<file path="src/rtl/ebus_pkg.sv">
// ebus_pkg: shared FSM states, address regions and chip-select decode for the external bus controller
package ebus_pkg;
  typedef enum logic [2:0] {S_IDLE, S_SETUP, S_STROBE, S_WAIT, S_CAPTURE, S_HOLD} state_t;
  localparam logic [3:0] REG_UART0 = 4'd0;
  localparam logic [3:0] REG_UART1 = 4'd1;
  localparam logic [3:0] REG_UART2 = 4'd2;
  localparam logic [3:0] REG_UART3 = 4'd3;
  localparam logic [3:0] REG_PIC   = 4'd4;
  localparam int CS_UART0 = 4;
  localparam int CS_UART1 = 3;
  localparam int CS_UART2 = 2;
  localparam int CS_UART3 = 1;
  localparam int CS_PIC   = 0;
  // region n maps to CS bit (4-n); anything above PIC is unmapped
  function automatic logic [4:0] decode(input logic [3:0] r);
    return (r <= REG_PIC) ? (5'b10000 >> r) : 5'b00000;
  endfunction
endpackage

</file>
<file path="src/rtl/sync2.sv">
// sync2: two-flop synchroniser, async active-low reset, resets to 1
module sync2 (
  input  logic clk,
  input  logic rst_n,
  input  logic d,
  output logic q
);
  logic m;
  always_ff @(posedge clk or negedge rst_n)
    if (!rst_n) {q, m} <= 2'b11;
    else {q, m} <= {m, d};
endmodule

</file>
<file path="src/rtl/ebus_cycle_ctrl.sv">
// ebus_cycle_ctrl: async CPU bus to peripheral mux cycle controller with decode, strobes and wait states
module ebus_cycle_ctrl
  import ebus_pkg::*;
#(
  parameter int AW = 8,
  parameter int DW = 16,
  parameter int WS = 2
) (
  input  logic          clk,
  input  logic          nRST,
  input  logic [AW-1:0] ADDR,
  input  logic          nCS,
  input  logic          nOE,
  input  logic          nWE,
  input  logic [DW-1:0] DI_BUS,
  output logic [DW-1:0] DO_BUS,
  output logic          DOE,
  output logic          nRDY,
  output logic [4:0]    CS,
  output logic          nRW,
  output logic          RD_STB,
  output logic          WR_STB,
  output logic [3:0]    PADDR,
  output logic [DW-1:0] WDATA,
  input  logic [DW-1:0] RDATA,
  output logic          ERR
);
  logic s_cs, s_oe, s_we, armed, start;
  logic [1:0] live;
  logic [3:0] cnt;
  state_t state, nxt;
  sync2 u_cs (.clk(clk), .rst_n(nRST), .d(nCS), .q(s_cs));
  sync2 u_oe (.clk(clk), .rst_n(nRST), .d(nOE), .q(s_oe));
  sync2 u_we (.clk(clk), .rst_n(nRST), .d(nWE), .q(s_we));
  always_comb begin
    start = (state == S_IDLE) && armed && !s_cs && (s_oe ^ s_we);
    nxt = state;
    case (state)
      S_IDLE:    nxt = start ? S_SETUP : S_IDLE;
      S_SETUP:   nxt = s_cs ? S_IDLE : S_STROBE;
      S_STROBE:  nxt = s_cs ? S_IDLE : (WS == 0) ? S_CAPTURE : S_WAIT;
      S_WAIT:    nxt = s_cs ? S_IDLE : (cnt == 4'd0) ? S_CAPTURE : S_WAIT;
      S_CAPTURE: nxt = S_HOLD;
      S_HOLD:    nxt = (s_cs || (nRW ? s_we : s_oe)) ? S_IDLE : S_HOLD;
      default:   nxt = S_IDLE;
    endcase
  end
  // live masks the synchronisers' reset-value 1s so a held nCS cannot arm IDLE after reset
  always_ff @(posedge clk or negedge nRST) begin
    if (!nRST) begin
      state  <= S_IDLE;
      live   <= 2'b00;
      armed  <= 1'b0;
      cnt    <= 4'd0;
      CS     <= 5'b0;
      nRW    <= 1'b1;
      RD_STB <= 1'b0;
      WR_STB <= 1'b0;
      PADDR  <= 4'd0;
      WDATA  <= '0;
      DO_BUS <= '0;
      DOE    <= 1'b0;
      nRDY   <= 1'b1;
      ERR    <= 1'b0;
    end else begin
      state  <= nxt;
      live   <= {live[0], 1'b1};
      armed  <= (state == S_IDLE) && !start && (armed || (s_cs && live[1]));
      cnt    <= (state == S_WAIT) ? cnt - 4'd1 : 4'(WS - 1);
      RD_STB <= (nxt == S_STROBE) && !nRW;
      WR_STB <= (nxt == S_STROBE) && nRW && (CS != 5'b0);
      nRDY   <= !(nxt inside {S_SETUP, S_STROBE, S_WAIT, S_CAPTURE});
      DOE    <= (nxt == S_HOLD) && !nRW;
      ERR    <= ERR || ((state == S_IDLE) && !s_cs && !s_oe && !s_we);
      if (start) begin
        CS    <= decode(ADDR[7:4]);
        PADDR <= ADDR[3:0];
        nRW   <= s_oe;
        if (!s_we) WDATA <= DI_BUS;
      end else if (nxt == S_IDLE) begin
        CS  <= 5'b0;
        nRW <= 1'b1;
      end
      if (state == S_CAPTURE && !nRW) DO_BUS <= RDATA;
    end
  end
endmodule

</file>
<file path="config.mk">
export PLATFORM = asap7
export DESIGN_NAME = ebus_cycle_ctrl
export DESIGN_NICKNAME = d
export VERILOG_FILES = /design/src/rtl/ebus_pkg.sv /design/src/rtl/sync2.sv /design/src/rtl/ebus_cycle_ctrl.sv
export SDC_FILE = /design/constraint.sdc
export NUM_CORES = 1
export LEC_CHECK = 0
export BUFFER_PORTS_ARGS = -buffer_cell BUFx4_ASAP7_75t_R
export CORE_MARGIN = 3
export CORE_UTILIZATION = 47
export CORNER = BC
export CTS_BUF_LIST = BUFx16f_ASAP7_75t_R
export DETAILED_ROUTE_END_ITERATION = 10
export GPL_ROUTABILITY_DRIVEN = 1
export GPL_TIMING_DRIVEN = 0
export PLACE_DENSITY_LB_ADDON = 0.1
export SYNTH_ARGS = -nofsm -noshare
export SYNTH_HDL_FRONTEND = slang
export SYNTH_SLANG_ARGS = --single-unit
</file>
<file path="constraint.sdc">
# times in ps, capacitances in fF
create_clock -name clk -period 180 [get_ports clk]
set_input_delay 0 -clock clk [delete_from_list [all_inputs] [get_ports clk]]
set_output_delay 0 -clock clk [all_outputs]
set_load 3 [all_outputs]
</file>
<file path="asap7_excerpts/config.mk">
# Some lines of asap7/config.mk
# A value set with ?= is a default, which the design's own settings replace.
export DONT_USE_CELLS          = *x1p*_ASAP7* *xp*_ASAP7*
export DONT_USE_CELLS          += SDF* ICG*
export PLACE_DENSITY ?= 0.60
export MIN_ROUTING_LAYER       ?= M2
export MIN_CLK_ROUTING_LAYER   ?= M4
export MAX_ROUTING_LAYER       ?= M7
</file>
<file path="asap7_excerpts/tech.lef">
# Some lines of asap7/lef/asap7_tech_1x_201209.lef
LAYER M1
  TYPE ROUTING ;
  DIRECTION VERTICAL ;
  PITCH 0.036 ;
  WIDTH 0.018 ;
END M1
LAYER M2
  TYPE ROUTING ;
  DIRECTION HORIZONTAL ;
  WIDTH 0.018 ;
  PITCH 0.045 0.036 ;
END M2
LAYER M3
  TYPE ROUTING ;
  DIRECTION VERTICAL ;
  PITCH 0.036 ;
  WIDTH 0.018 ;
END M3
LAYER M4
  TYPE ROUTING ;
  DIRECTION HORIZONTAL ;
  PITCH 0.048 ;
  WIDTH 0.024 ;
END M4
LAYER M5
  TYPE ROUTING ;
  DIRECTION VERTICAL ;
  PITCH 0.048 ;
  WIDTH 0.024 ;
END M5
LAYER M6
  TYPE ROUTING ;
  DIRECTION HORIZONTAL ;
  PITCH 0.064 ;
  WIDTH 0.032 ;
END M6
LAYER M7
  TYPE ROUTING ;
  DIRECTION VERTICAL ;
  PITCH 0.064 ;
  WIDTH 0.032 ;
  TYPE ROUTING ;
  DIRECTION VERTICAL ;
END M7
# Some lines of asap7/lef/asap7sc7p5t_28_R_1x_220121a.lef
SITE asap7sc7p5t
  CLASS CORE ;
  SIZE 0.054 BY 0.270 ;
END asap7sc7p5t
</file>
<file path="asap7_excerpts/setRC.tcl">
# Some lines of asap7/setRC.tcl
# Resistance in kohm and capacitance in fF, per um of wire. Final timing uses extracted values instead.
set_layer_rc -layer M2 -resistance 4.62311E-02 -capacitance 1.84542E-01
set_layer_rc -layer M3 -resistance 3.63251E-02 -capacitance 1.53955E-01
set_layer_rc -layer M4 -resistance 2.03083E-02 -capacitance 1.89434E-01
set_layer_rc -layer M5 -resistance 1.93005E-02 -capacitance 1.71593E-01
set_layer_rc -layer M6 -resistance 1.18619E-02 -capacitance 1.76146E-01
set_layer_rc -layer M7 -resistance 1.25311E-02 -capacitance 1.47030E-01
set_wire_rc -signal -resistance 3.23151E-02 -capacitance 1.73323E-01
set_wire_rc -clock -resistance 5.13971E-02 -capacitance 1.44549E-01
</file>
<file path="asap7_excerpts/cells.lib">
/* Parts of the Liberty data used for synthesis and timing (excerpt, values as in the source). It
   holds, for a selection of cell families, the type with the most instances after synthesis of run
   1. It also covers part of the worst setup path after layout of run 1. Some of that path's arcs
   have their delay table, with only the index points near the path's slews and loads. Of an arc's
   conditions, only those that set its delay on the path are kept. Units and nominal conditions, the
   same in each file, are given once. Other cells, attributes and tables are omitted. */
/* asap7/lib/NLDM/asap7sc7p5t_AO_RVT_FF_nldm_211120.lib.gz */
library (asap7sc7p5t_AO_RVT_FF_nldm_211120) {
  delay_model : table_lookup;
  capacitive_load_unit (1,ff);
  leakage_power_unit : "1pW";
  time_unit : "1ps";
  voltage_unit : "1V";
  input_threshold_pct_fall : 50;
  input_threshold_pct_rise : 50;
  nom_temperature : 0;
  nom_voltage : 0.77;
  output_threshold_pct_fall : 50;
  output_threshold_pct_rise : 50;
  slew_lower_threshold_pct_fall : 10;
  slew_lower_threshold_pct_rise : 10;
  slew_upper_threshold_pct_fall : 90;
  slew_upper_threshold_pct_rise : 90;
  operating_conditions (PVT_0P77V_0C) {
    process : 1;
    temperature : 0;
    voltage : 0.77;
  }
  cell (AO21x1_ASAP7_75t_R) {
    area : 0.08748;
    leakage_power () {
      value : 82.0151;
    }
    pin (Y) {
      direction : output;
      function : "(A1 * A2) + (B)";
    }
    pin (A1) {
      direction : input;
      capacitance : 0.620008;
    }
    pin (A2) {
      direction : input;
      capacitance : 0.634173;
    }
    pin (B) {
      direction : input;
      capacitance : 0.634463;
    }
  }
}
/* asap7/lib/NLDM/asap7sc7p5t_INVBUF_RVT_FF_nldm_220122.lib.gz */
library (asap7sc7p5t_INVBUF_RVT_FF_nldm_211120) {
  lu_table_template (delay_template_7x7_x1) {
    variable_1 : input_net_transition;
    variable_2 : total_output_net_capacitance;
  }
  cell (BUFx6f_ASAP7_75t_R) {
    area : 0.1458;
    pin (Y) {
      direction : output;
      function : "A";
      timing () {
        related_pin : "A";
        timing_sense : positive_unate;
        timing_type : combinational;
        cell_fall (delay_template_7x7_x1) {
          index_1 ("10, 20, 40");
          index_2 ("2.88, 5.76, 11.52");
          values ( \
            "13.3651, 14.9841, 17.745", \
            "16.4406, 18.0847, 20.795", \
            "20.8547, 22.59, 25.426" \
          );
        }
      }
    }
    pin (A) {
      direction : input;
      capacitance : 1.33316;
    }
  }
  cell (INVx1_ASAP7_75t_R) {
    area : 0.04374;
    leakage_power () {
      value : 32.6162;
    }
    pin (Y) {
      direction : output;
      function : "!A";
    }
    pin (A) {
      direction : input;
      capacitance : 0.683716;
    }
  }
}
/* asap7/lib/NLDM/asap7sc7p5t_OA_RVT_FF_nldm_211120.lib.gz */
library (asap7sc7p5t_OA_RVT_FF_nldm_211120) {
  lu_table_template (delay_template_7x7_x1) {
    variable_1 : input_net_transition;
    variable_2 : total_output_net_capacitance;
  }
  cell (OA21x2_ASAP7_75t_R) {
    area : 0.10206;
    pin (Y) {
      direction : output;
      function : "(A1 * B) + (A2 * B)";
      timing () {
        related_pin : "B";
        timing_sense : positive_unate;
        timing_type : combinational;
        when : "(A1 * !A2)";
        cell_rise (delay_template_7x7_x1) {
          index_1 ("10, 20");
          index_2 ("1.44, 2.88");
          values ( \
            "17.1387, 19.688", \
            "18.9316, 21.4773" \
          );
        }
      }
    }
    pin (A1) {
      direction : input;
      capacitance : 0.618357;
    }
    pin (A2) {
      direction : input;
      capacitance : 0.64849;
    }
    pin (B) {
      direction : input;
      capacitance : 0.636321;
    }
  }
}
/* asap7/lib/NLDM/asap7sc7p5t_SIMPLE_RVT_FF_nldm_211120.lib.gz */
library (asap7sc7p5t_SIMPLE_RVT_FF_nldm_250407) {
  lu_table_template (delay_template_7x7) {
    variable_1 : input_net_transition;
    variable_2 : total_output_net_capacitance;
  }
  cell (NAND2x1_ASAP7_75t_R) {
    area : 0.08748;
    pin (Y) {
      direction : output;
      function : "(!A) + (!B)";
      timing () {
        related_pin : "B";
        timing_sense : negative_unate;
        timing_type : combinational;
        cell_rise (delay_template_7x7) {
          index_1 ("10, 20");
          index_2 ("0.72, 1.44");
          values ( \
            "7.80387, 9.91639", \
            "10.0462, 12.84" \
          );
        }
      }
    }
    pin (A) {
      direction : input;
      capacitance : 1.07898;
    }
    pin (B) {
      direction : input;
      capacitance : 1.08055;
    }
  }
  cell (NOR2x1_ASAP7_75t_R) {
    area : 0.08748;
    cell_leakage_power : 45.8729;
    leakage_power () {
      value : 45.8729;
    }
    pin (Y) {
      direction : output;
      function : "(!A * !B)";
    }
    pin (A) {
      direction : input;
      capacitance : 1.08944;
    }
    pin (B) {
      direction : input;
      capacitance : 1.10419;
    }
  }
  cell (OR3x1_ASAP7_75t_R) {
    area : 0.08748;
    pin (Y) {
      direction : output;
      function : "(A) + (B) + (C)";
      timing () {
        related_pin : "A";
        timing_sense : positive_unate;
        timing_type : combinational;
        cell_fall (delay_template_7x7) {
          index_1 ("10, 20");
          index_2 ("0.72, 1.44");
          values ( \
            "19.2306, 21.7854", \
            "22.079, 24.6317" \
          );
        }
      }
    }
    pin (A) {
      direction : input;
      capacitance : 0.653695;
    }
    pin (B) {
      direction : input;
      capacitance : 0.613187;
    }
    pin (C) {
      direction : input;
      capacitance : 0.646268;
    }
  }
}
/* asap7/lib/NLDM/asap7sc7p5t_SEQ_RVT_FF_nldm_220123.lib */
library (asap7sc7p5t_SEQ_RVT_FF_nldm_220123) {
  lu_table_template (delay_template_7x7) {
    variable_1 : input_net_transition;
    variable_2 : total_output_net_capacitance;
  }
  cell (DFFASRHQNx1_ASAP7_75t_R) {
    area : 0.37908;
    leakage_power () {
      value : 190.671;
    }
    pin (QN) {
      direction : output;
      function : "IQN";
      timing () {
        related_pin : "CLK";
        timing_sense : non_unate;
        timing_type : rising_edge;
        cell_rise (delay_template_7x7) {
          index_1 ("5, 10");
          index_2 ("0.72, 1.44");
          values ( \
            "36.9439, 40.4758", \
            "38.459, 42.001" \
          );
        }
      }
    }
    pin (CLK) {
      direction : input;
      capacitance : 0.503152;
    }
    pin (D) {
      direction : input;
      capacitance : 0.623429;
    }
    pin (RESETN) {
      direction : input;
      capacitance : 0.802909;
    }
    pin (SETN) {
      direction : input;
      capacitance : 1.16446;
    }
    ff (IQN,IQNN) {
      clear : "!SETN";
      clocked_on : "CLK";
      next_state : "!D";
      preset : "!RESETN";
    }
  }
}
</file>
After elaboration in Yosys (flattened, before gate mapping):

Index checks and enable logic that the tools add are counted.

* equality and inequality tests: 10
* mux-type cells: 14
* reductions and logical operators: 30
* $lt $le $gt $ge: 1
* bitwise logic cells: 2
* add/subtract/negate cells: 1
* shift-type cells: 1

Operators by type and width (count)
* 3-bit case mux with 6 select lines: 1
* 5-bit two-way mux: 3
* 1-bit logical AND: 14
* 3-bit by 2-bit equality test with 1-bit output (second input constant): 4
* 3-bit equality test (second input constant): 4
* 3-bit two-way mux: 3
* 3-bit by 1-bit equality test with 1-bit output (second input constant): 2
* 1-bit logical NOT: 6
* 3-bit logical NOT: 2
* 5-bit nonzero test: 1
* 5-bit by 4-bit >> shifter with 5-bit output (first input constant): 1
* 4-bit by 3-bit <= comparator with 1-bit output (second input constant): 1
* 4-bit logical NOT: 1
* 1-bit two-way mux: 4
* 2-bit two-way mux: 2
* 4-bit two-way mux: 1
* 4-bit nonzero test: 1
* 4-bit by 1-bit subtractor with 4-bit output (second input constant): 1
* 1-bit logical OR: 3
* 2-bit AND reduction: 1
* 2-bit nonzero test: 1
* 1-bit inverter: 1
* 1-bit bitwise XOR: 1

* logic and storage cells: 79
* output and inout bits: 47
* bits of input ports: 45
* register bits: 63

Longest topological paths before layout:

Gate-level depths: netlist of run 1.

* word-level depth: 9
* gate-level depth with buffers: 7
* mapped depth without buffers: 5

Cells and area by module:

A second synthesis of run 1 with hierarchy kept.

* cell total of the unflattened synthesis: 274
* area, all modules: 41.363 um^2

Modules (own cells, without submodules)
* ebus_cycle_ctrl: sequential area each 21.608 um^2, instances 1, area an instance 38.520 um^2, cells each 259
* sync2: sequential area each 0.758 um^2, instances 3, area an instance 0.948 um^2, cells each 5

Least setup slack after synthesis of run 1:

OpenSTA, ideal clock, no wires.

* path type: reg2reg
* start point: register u_cs.q
* end point: register WDATA[0]
* path slack: -3.6 ps
* arrival: 168.9 ps
* cell stages (with the launch flop): 7
* required time: 165.4 ps
* clock period less this slack: 183.6 ps
* library setup time: 14.6 ps
* path buffers: 1
* path through: DFFASRHQNx1 NAND2x1 OR3x1 OR3x2 BUFx6f NAND2x1 OA21x2

* word-level cells in the longest chain between the ends: 4

Ends and longest elaborated chain
* start: declaration: line sync2.sv:6 `output logic q`
* start signal: assignment: line sync2.sv:11 `else {q, m} <= {m, d};`
* 1-bit logical NOT: line ebus_cycle_ctrl.sv:36 `start = (state == S_IDLE) && armed && !s_cs && (s_oe ^ s_we);`
* 1-bit logical AND (2 in a row): line ebus_cycle_ctrl.sv:36
* 2-bit AND reduction (no source line)
* end signal: assignment: line ebus_cycle_ctrl.sv:60 `WDATA <= '0;`
* end signal: assignment: line ebus_cycle_ctrl.sv:79 `if (!s_we) WDATA <= DI_BUS;`
* end: declaration: line ebus_cycle_ctrl.sv:24 `output logic [DW-1:0] WDATA,`

Every way passes these cells.
A chain may end at the register's enable or synchronous reset.

Final worst setup path of run 1:

* start point: register state[1]
* end point: register WDATA[5]

* word-level cells in the longest chain between the ends: 5

Ends and longest elaborated chain
* start: declaration: line ebus_cycle_ctrl.sv:31 `state_t state, nxt;`
* start signal: assignment: line ebus_cycle_ctrl.sv:66 `state <= nxt;`
* 3-bit logical NOT: line ebus_cycle_ctrl.sv:36
* 1-bit logical AND (3 in a row): line ebus_cycle_ctrl.sv:36
* 2-bit AND reduction (no source line)

Every way passes these cells.

Cells and area after synthesis of run 1, for the excerpt's cell types:

Cells by type
* DFFASRHQNx1: count 63, total area 23.882 um^2
* INVx1: count 63, total area 2.756 um^2
* AO21x1: count 24, total area 2.100 um^2
* NOR2x1: count 19, total area 1.662 um^2
* NAND2x1: count 18, total area 1.575 um^2
* OA21x2: count 17, total area 1.735 um^2
* OR3x1: count 4, total area 0.350 um^2
* BUFx6f: count 3, total area 0.437 um^2
* other types (17): count 44, total area 4.520 um^2
* total: count 255, total area 39.016 um^2

Cell delays on the worst setup path of the routed design of run 1:

Extracted parasitics: loads include the wires, and delays are computed at the effective capacitance, not at the whole load.

* path type: reg2reg
* clock arrival at the launching flip-flop: 35.3 ps

Arc by arc
* DFFASRHQNx1: pins CLK -> QN, edge in and out rise -> rise, wire delay to the input 0.0 ps, slew at the input 7.7 ps, load 1.40 fF, cell delay 41.1 ps, arrival at the output 76.4 ps
* BUFx6f: pins A -> Y, edge in and out rise -> rise, wire delay to the input 0.1 ps, slew at the input 18.1 ps, load 4.89 fF, cell delay 15.7 ps, arrival at the output 92.2 ps
* NAND2x2: pins A -> Y, edge in and out rise -> fall, wire delay to the input 0.9 ps, slew at the input 9.4 ps, load 1.46 fF, cell delay 6.4 ps, arrival at the output 99.5 ps
* OR3x1: pins A -> Y, edge in and out fall -> fall, wire delay to the input 0.0 ps, slew at the input 11.8 ps, load 0.83 fF, cell delay 20.1 ps, arrival at the output 119.7 ps
* OR3x2: pins A -> Y, edge in and out fall -> fall, wire delay to the input 0.1 ps, slew at the input 9.7 ps, load 7.34 fF, cell delay 33.2 ps, arrival at the output 152.9 ps
* BUFx6f: pins A -> Y, edge in and out fall -> fall, wire delay to the input 1.2 ps, slew at the input 26.7 ps, load 9.39 fF, cell delay 21.0 ps, arrival at the output 175.2 ps
* NAND2x1: pins B -> Y, edge in and out fall -> rise, wire delay to the input 0.5 ps, slew at the input 12.6 ps, load 0.73 fF, cell delay 8.4 ps, arrival at the output 184.0 ps
* OA21x2: pins B -> Y, edge in and out rise -> rise, wire delay to the input 0.1 ps, slew at the input 13.2 ps, load 0.98 fF, cell delay 16.9 ps, arrival at the output 201.0 ps

* arrival: 201.1 ps
* required time: 201.1 ps
* path slack: 0.0 ps

==> impl_metrics.toml, run 1 <==
[status]
status = "finished with violations"
failed_checks = "negative setup slack"

[power]
ir_drop_v = 0.0127
pwr-share-comb = 0.364
power.density_nw_per_um2 = 33400
seq_power_share = 0.308
clkPwrFrac = 0.328
switching_power_mw = 0.680
finalPower_mw = 2.16
p_int_mw = 1.48
p_leak_nw = 35.9
switching_share = 0.315

[sta]
tightestPinTransition_ps = 148
hold_viol = 0
period_needed_ps = 180
max_slew_margin = 0.537
fin_ws_ps = -0.0193
clock_skew_ps = 3.08
fin_tns_setup_ps = -0.0193
drv_slew = 0
fin_crit_sh = 1.00
rsz0062_at_grt = "yes"
fmax_mhz = 5550
setup_viol = 1

[synth]
avgSynthCellArea_um2 = 0.153
ys_ff_latch = 63
ys_seq_area_frac = 0.612
netlist_instances = 255
yosys.area.top_type = "DFFASRHQNx1"
synth_area_leaders = "DFFASRHQNx1 (61%), INVx1 (7.1%), AO21x1 (5.4%)"
netlist_area_um2 = 39.0
synthDistinctLibCells = 25
synth_warnings = 1
yosysTopAreaCellShare = 0.612

[route]
num_vias = 3281
drt_wl_total_mm = 1.08
routedWlPerCell_um = 1.83
drcViolationCount = 0
routed_via_density = 5.56
postRouteAntennaNets = 0
firstDrtPassIters = 3
drt_iter0_drc = 78

[floorplanning]
die_width_um = 15.1
start_util = 0.498
die_area_um2 = 228
die_h_um = 15.1
ios = 92
core_area_um2 = 78.4
rows = 32

[global_routing]
track_usage = 0.0566
grt_max_degree = 63
grt_pass1_vias = 3245
grt.overflow.total = 0
grt_pass1_wl_mm = 1.66

[worst_setup_path]
crit_fanout = 6
cp_data_arrival_time_ps = 201
worstSetupPathType = "flop to flop"
endpoint_kind = "flop"
start_kind = "flop"
critPathRequiredTime_ps = 201

[clock_tree]
cts_made_buffers = 9
cts_tree = "built"
clkTransAtPathRegs_ps = 8
cts_buffer_depth = 2
cts_root_buf = "BUFx16f"
cts.sinks = 63
htreeDepth = 3
clkLatencyLatePin_ps = 36

[cells_and_area]
fin_area_um2 = 64.6
antenna_cells_inserted = 0
layout.nets = 566
drive_gt1_frac = 0.473
final_common_cell = "BUFx4"
fillers = 323
post-route-util = 0.824
areaGrowthSynthToFinish_pct = 65.5
layout_common_cells = "BUFx4 (91), BUFx2 (85), TIEHIx1 (64)"

[placement]
place_congestion = 0.529
portBuffers = 91
dpl_cell_area_um2 = 52.9
place_ws_ps = -14.1
dp_hpwl_um = 749

[worst_hold_path]
hold_path_class = "input port to flop"

[run]
drv_cap = 0
## layout make-up
type / instances / area [um2] / share of cell area
Multi-Input combinational cell: 121 / 12.1 / 0.188
Sequential cell: 63 / 23.9 / 0.370
Inverter: 63 / 2.78 / 0.0431
Clock buffer: 9 / 2.89 / 0.0447
Tie cell: 64 / 2.80 / 0.0434
Timing Repair Buffer: 192 / 17.0 / 0.264
Clock inverter: 7 / 0.423 / 0.00655
Tap cell: 64 / 1.87 / 0.0289
Buffer: 7 / 0.758 / 0.0117
## metrics by stage
step                cells  hold slack, ps
detailed placement    473            6.35
CTS                   584            1.00
floorplan             318           -25.8
global placement      473            6.31
finish                590            2.63
global route          590            2.59
## synth_stat cells
master	number
DFFASRHQNx1	63
AND3x1	13
NAND2x2	1
BUFx3	1
OR4x1	2
BUFx6f	3
NAND2x1	18
OAI21x1	1
AO32x1	6
OR3x2	1
AND4x1	1
OR3x1	4
AOI21x1	2
TIEHIx1	1
AND5x1	2
INVx1	63
AND2x2	3
NOR3x1	1
OA21x2	17
XOR2x2	3
AO21x1	24
NOR2x1	19
OR5x1	1
OR2x2	2
BUFx2	3
## state kept, by name, indices dropped and copies added (netlist names), 2 cells and up
register	flops
CS	5
DO_BUS	16
PADDR	4
WDATA	16
cnt	4
live	2
state	3
## critical path, stage by stage, from the launching register on
cell and delay [ps]:
DFFASRHQNx1 41, BUFx6f 16, NAND2x2 6, OR3x1 20, OR3x2 33, BUFx6f 21
NAND2x1 8, OA21x2 17
## layer usage
metal	track usage	share of wire	wire length, um
M4	0.0271	0.12	124
M3	0.113	0.47	511
M7	0	0	0
M5	0.0337	0.093	100
M2	0.104	0.32	342
M6	0	0	0
## power by group through the flow
stage	combinational, mW	sequential (mW)	clock [mW]
final	0.785	0.665	0.708
after global routing	0.823	0.670	0.729
after CTS	0.767	0.659	0.712
after detailed placement	0.675	0.665	0
after global placement	0.671	0.662	0
after floorplan	0.423	0.656	0
## what timing repair did
item	CTS	global route
setup buffers	11	6
pin swaps	4	9
hold endpoints to repair	98	0
resized for setup	8	6
cloned	1	0
endpoints found under the setup margin	23	31
hold buffers	83	0
## kinds of logic (layout without fill, tap and decap cells)
logic type / Yosys count / after routing / synth area share
AOI/OAI and AO/OA: 50 / 50 / 0.125
xor gates and xnor gates: 3 / 3 / 0.0123
buffers and inverters: 70 / 278 / 0.0897
DFF: 63 / 63 / 0.612
other: 1 / 64 / 0.00112
and+or+nand+nor: 68 / 68 / 0.160
## path summary, 6_finish.rpt
check                      startpoint         end  slack, ps  cells past startpoint
setup / recovery             state[1]    WDATA[5]      -0.02                      7
hold / removal                ADDR[3]    PADDR[3]          3                      4
setup reg to reg             state[1]    WDATA[5]      -0.02                      7
hold reg to reg                u_oe.m      u_oe.q         31                      1
max in group asynchronous        nRST         nRW        101                      3
min in group asynchronous        nRST  DO_BUS[10]          5                      3
Power figures use the tool's default switching activity.
==> run 2, diff against run 1 <==
==> constraint.sdc (replaced) <==
# times in ps, capacitances in fF
create_clock -name clk -period 160 [get_ports clk]
set_input_delay 0 -clock clk [delete_from_list [all_inputs] [get_ports clk]]
set_output_delay 0 -clock clk [all_outputs]
set_load 3 [all_outputs]
==> impl_metrics.toml, run 2 (synthesis gave the netlist of run 1 again) <==
[global_routing]
grt_max_degree = 64
grt_pass1_vias = 3184
grt.overflow.total = 0
grt_pass1_wl_mm = 1.65
track_usage = 0.0567

[power]
p_leak_nw = 35.7
pwr-share-comb = 0.365
power.density_nw_per_um2 = 37200
switching_share = 0.311
switching_power_mw = 0.742
ir_drop_v = 0.0156
p_int_mw = 1.65
seq_power_share = 0.310
clkPwrFrac = 0.325

[cells_and_area]
final_cells = 585
layout_common_cells = "BUFx4 (91), BUFx2 (83), TIEHIx1 (64)"
fin_area_um2 = 64.2
antenna_cells_inserted = 0
drive_gt1_frac = 0.464
layout.nets = 563
final_common_cell = "BUFx4"
reg_top3 = "DO_BUS x16, WDATA x16, CS x5"
areaGrowthSynthToFinish_pct = 64.5

[worst_setup_path]
endpoint_kind = "flop"
start_kind = "flop"
crit_path_max_incr_delay_ps = 41
cp_slowest_cell = "DFFASRHQNx1"
path_buf_inv = 2
path_cells = "BUFx6f, NAND2x2, OR3x1, OR3x2, BUFx6f, NAND2x2, OA21x2"
cp_top_family = "simple AND/OR/NAND/NOR gates"
crit_fanout = 6
critPathRequiredTime_ps = 180
worstSetupPathType = "flop to flop"
cp_data_arrival_time_ps = 204

[route]
routedWlPerCell_um = 1.89
drt_iter0_drc = 108
postRouteAntennaNets = 0
routed_via_density = 5.61
wl_m4_um = 122
m3_wirelength_um = 537
drt_wl_total_mm = 1.10
num_vias = 3280
wl_m2_um = 344
firstDrtPassIters = 3
drcViolationCount = 0

[floorplanning]
die_area_um2 = 228
ios = 92
start_util = 0.498
die_h_um = 15.1
die_width_um = 15.1
core_area_um2 = 78.4
rows = 32

[sta]
clock_skew_ps = 2.98
fin_crit_sh = 1.15
setup_viol = 43
tightestPinTransition_ps = 154
fin_tns_setup_ps = -609
period_needed_ps = 184
fmax_mhz = 5430
rsz0062_at_grt = "yes"
drv_slew = 0
hold_viol = 0
max_slew_margin = 0.519
fin_ws_ps = -24.1

[placement]
portBuffers = 91
dpl_cell_area_um2 = 53.0
dp_hpwl_um = 742
dp_cells = 473
place_congestion = 0.522

[clock_tree]
clkTransAtPathRegs_ps = 7
cts.sinks = 63
clkLatencyLatePin_ps = 36
cts_buffer_depth = 2
htreeDepth = 3
cts_tree = "built"
cts_root_buf = "BUFx16f"
cts_made_buffers = 9

[status]
status = "finished with violations"
failed_checks = "negative setup slack"

[worst_hold_path]
hold_path_class = "input port to asynchronous set/reset pin"

[run]
drv_cap = 0
run 2: final timing paths:
check | startpoint | endpoint | slack [ps] | cells past startpoint
max in group asynchronous | nRST | u_oe.q | 79 | 3
min in group clk | ADDR[0] | PADDR[0] | 3 | 4
hold reg to reg | live[0] | live[1] | 31 | 1
hold / removal | nRST | WDATA[14] | 0.1 | 3
setup reg to reg | state[1] | WDATA[0] | -24 | 7
setup / recovery | state[1] | WDATA[0] | -24 | 7
run 2: per-stage QoR:
step	setup WS (ps)	hold slack [ps]	power, mW	util
after floorplan	-22.6	-25.8	1.21	-
after global placement	-32.6	6.31	1.50	0.676
after detailed placement	-33.1	6.37	1.51	0.676
after CTS	-22.6	0.390	2.37	0.814
after global routing	-25.7	0.905	2.46	0.819
final	-24.1	0.108	2.39	0.819
run 2: routing by layer:
metal  part of all wire  vias to the layer above  track usage
M1                    -                     1253            -
M2                 0.31                     1728        0.107
M3                 0.49                      235        0.112
M4                 0.11                       64       0.0261
M5                0.091                        0       0.0330
M6                    0                        0            0
M7                    0                        -            0
run 2: area by class of cell:
type,instances,area [um2]
Sequential cell,63,23.9
Timing Repair Buffer,189,16.9
Fill cell,340,14.2
Multi-Input combinational cell,121,11.8
Clock buffer,9,2.89
Tie cell,64,2.80
Inverter,63,2.78
Tap cell,64,1.87
Buffer,7,0.962
Clock inverter,5,0.262
run 2: worst min-delay path, cell delays in order:
cell and delay [ps]:
BUFx2 10, BUFx2 11, BUFx4 37
run 2: repair_timing:
item	in CTS	in global routing
resized for setup	22	3
setup endpoints to repair	45	43
hold endpoints to repair	98	7
cloned	4	0
setup buffers	10	1
pin swaps	7	5
hold buffers	82	1
run 2: power by group through the flow:
stage,sequential (mW),clock [mW],combinational [mW]
after floorplan,0.738,0,0.476
after global placement,0.745,0,0.755
after detailed placement,0.748,0,0.760
after CTS,0.734,0.778,0.856
after global routing,0.748,0.801,0.912
final,0.741,0.775,0.872
==> run 3, diff against run 2 <==
--- a/config.mk
+++ b/config.mk
@@ -14,6 +14,7 @@
 export GPL_ROUTABILITY_DRIVEN = 1
 export GPL_TIMING_DRIVEN = 0
 export PLACE_DENSITY_LB_ADDON = 0.1
+export SETUP_SLACK_MARGIN = 30.0
 export SYNTH_ARGS = -nofsm -noshare
 export SYNTH_HDL_FRONTEND = slang
 export SYNTH_SLANG_ARGS = --single-unit
==> impl_metrics.toml, run 3 (synthesis gave the netlist of run 1 again) <==
[route]
drt_wl_total_mm = 1.13
drt_iter0_drc = 92
postRouteAntennaNets = 0
firstDrtPassIters = 4
drcViolationCount = 0
num_vias = 3346
routedWlPerCell_um = 1.88
routed_via_density = 5.56

[clock_tree]
cts.sinks = 63
cts_made_buffers = 9
htreeDepth = 3
cts_buffer_depth = 2
cts_root_buf = "BUFx16f"
cts_tree = "built"
clkLatencyLatePin_ps = 37
clkTransAtPathRegs_ps = 8

[worst_setup_path]
crit_fanout = 5
worstSetupPathType = "flop to flop"
critPathRequiredTime_ps = 181
cp_data_arrival_time_ps = 203
endpoint_kind = "flop"
cp_slowest_cell = "DFFASRHQNx1"
path_cells = "BUFx6f, NAND2x2, OR3x1, OR3x2, BUFx6f, NAND2x1, OA21x2"
start_kind = "flop"
path_buf_inv = 2
crit_top_cell = "BUFx6f"
crit_path_max_incr_delay_ps = 41
cp_top_family = "simple AND/OR/NAND/NOR gates"

[global_routing]
grt_pass1_vias = 3242
grt.overflow.total = 0
grt_pass1_wl_mm = 1.71
track_usage = 0.0595
grt_max_degree = 56

[status]
status = "finished with violations"
failed_checks = "negative setup slack"

[floorplanning]
die_h_um = 15.1
ios = 92
rows = 32
die_width_um = 15.1
die_area_um2 = 228
core_area_um2 = 78.4
start_util = 0.498

[cells_and_area]
reg_top3 = "DO_BUS x16, WDATA x16, CS x5"
fin_area_um2 = 67.2
drive_gt1_frac = 0.507
final_common_cell = "BUFx4"
areaGrowthSynthToFinish_pct = 72.3
layout_common_cells = "BUFx4 (91), BUFx2 (82), TIEHIx1 (64)"
layout.nets = 581
final_cells = 602
antenna_cells_inserted = 0
post-route-util = 0.858

[power]
finalPower_mw = 2.52
clkPwrFrac = 0.306
p_int_mw = 1.75
seq_power_share = 0.293
p_leak_nw = 39.3
ir_drop_v = 0.0168
power.density_nw_per_um2 = 37500
switching_power_mw = 0.776
pwr-share-comb = 0.401
switching_share = 0.308

[sta]
fin_crit_sh = 1.14
holdWs_ps = 1.37
period_needed_ps = 182
clock_skew_ps = 3.76
hold_viol = 0
max_slew_margin = 0.579
fmax_mhz = 5500
rsz0062_at_grt = "yes"
fin_tns_setup_ps = -654
setup_viol = 47
drv_slew = 0
tightestPinTransition_ps = 135
fin_ws_ps = -21.8

[placement]
portBuffers = 91
place_ws_ps = -32.6
dpl_cell_area_um2 = 53.0
place_congestion = 0.509
dp_cells = 473
dp_hpwl_um = 735

[run]
drv_cap = 0

[worst_hold_path]
hold_path_class = "input port to flop"
## run 3: tightest hold or removal path, cell delays in order
cell and delay (ps):
BUFx4 15, OR4x1 11, INVx1 5, AO32x1 18
## run 3: layout make-up
cell class              count  area (um2)
tie cells                  64        2.80
fillers                   302        11.2
clock inverters             4       0.233
flip-flops and latches     63        23.9
repair buffers            207        19.1
plain buffers               7       0.962
inverters                  63        2.84
well taps                  64        1.87
multi-input cells         121        12.7
clock buffers               9        2.89
## run 3: per-layer routing
| layer | vias up | wire length (um) | track usage |
|---|---|---|---|
| M1 | 1287 | - | - |
| M7 | - | 0 | 0 |
| M2 | 1754 | 358 | 0.112 |
| M6 | 0 | 0 | 0 |
| M4 | 65 | 142 | 0.0318 |
| M5 | 0 | 90 | 0.0340 |
| M3 | 240 | 540 | 0.115 |
## run 3: worst paths after layout
kind	start	endpoint	slack [ps]	cells past startpoint
worst max-delay path	state[1]	WDATA[10]	-22	7
worst min register to register	u_we.m	u_we.q	30	1
max in group asynchronous	nRST	cnt[0]	80	4
worst min-delay path	ADDR[7]	CS[0]	1	4
worst max register to register	state[1]	WDATA[10]	-22	7
min in group asynchronous	nRST	DO_BUS[15]	2	3
## run 3: power by group through the flow
stage	Combinational (mW)	Clock, mW	Sequential (mW)
floorplan	0.476	0	0.738
global placement	0.754	0	0.746
detailed placement	0.759	0	0.749
CTS	0.958	0.777	0.736
global route	1.05	0.796	0.746
finish	1.01	0.772	0.739
## run 3: timing repair
| item | 4_1_cts | 5_1_grt |
|---|---|---|
| endpoints found under the setup margin | 54 | 56 |
| hold endpoints to repair | 97 | 0 |
| setup buffers | 25 | 5 |
| gates cloned | 4 | 0 |
| resized for setup | 33 | 17 |
| hold buffers | 82 | 0 |
| pin swaps | 22 | 10 |
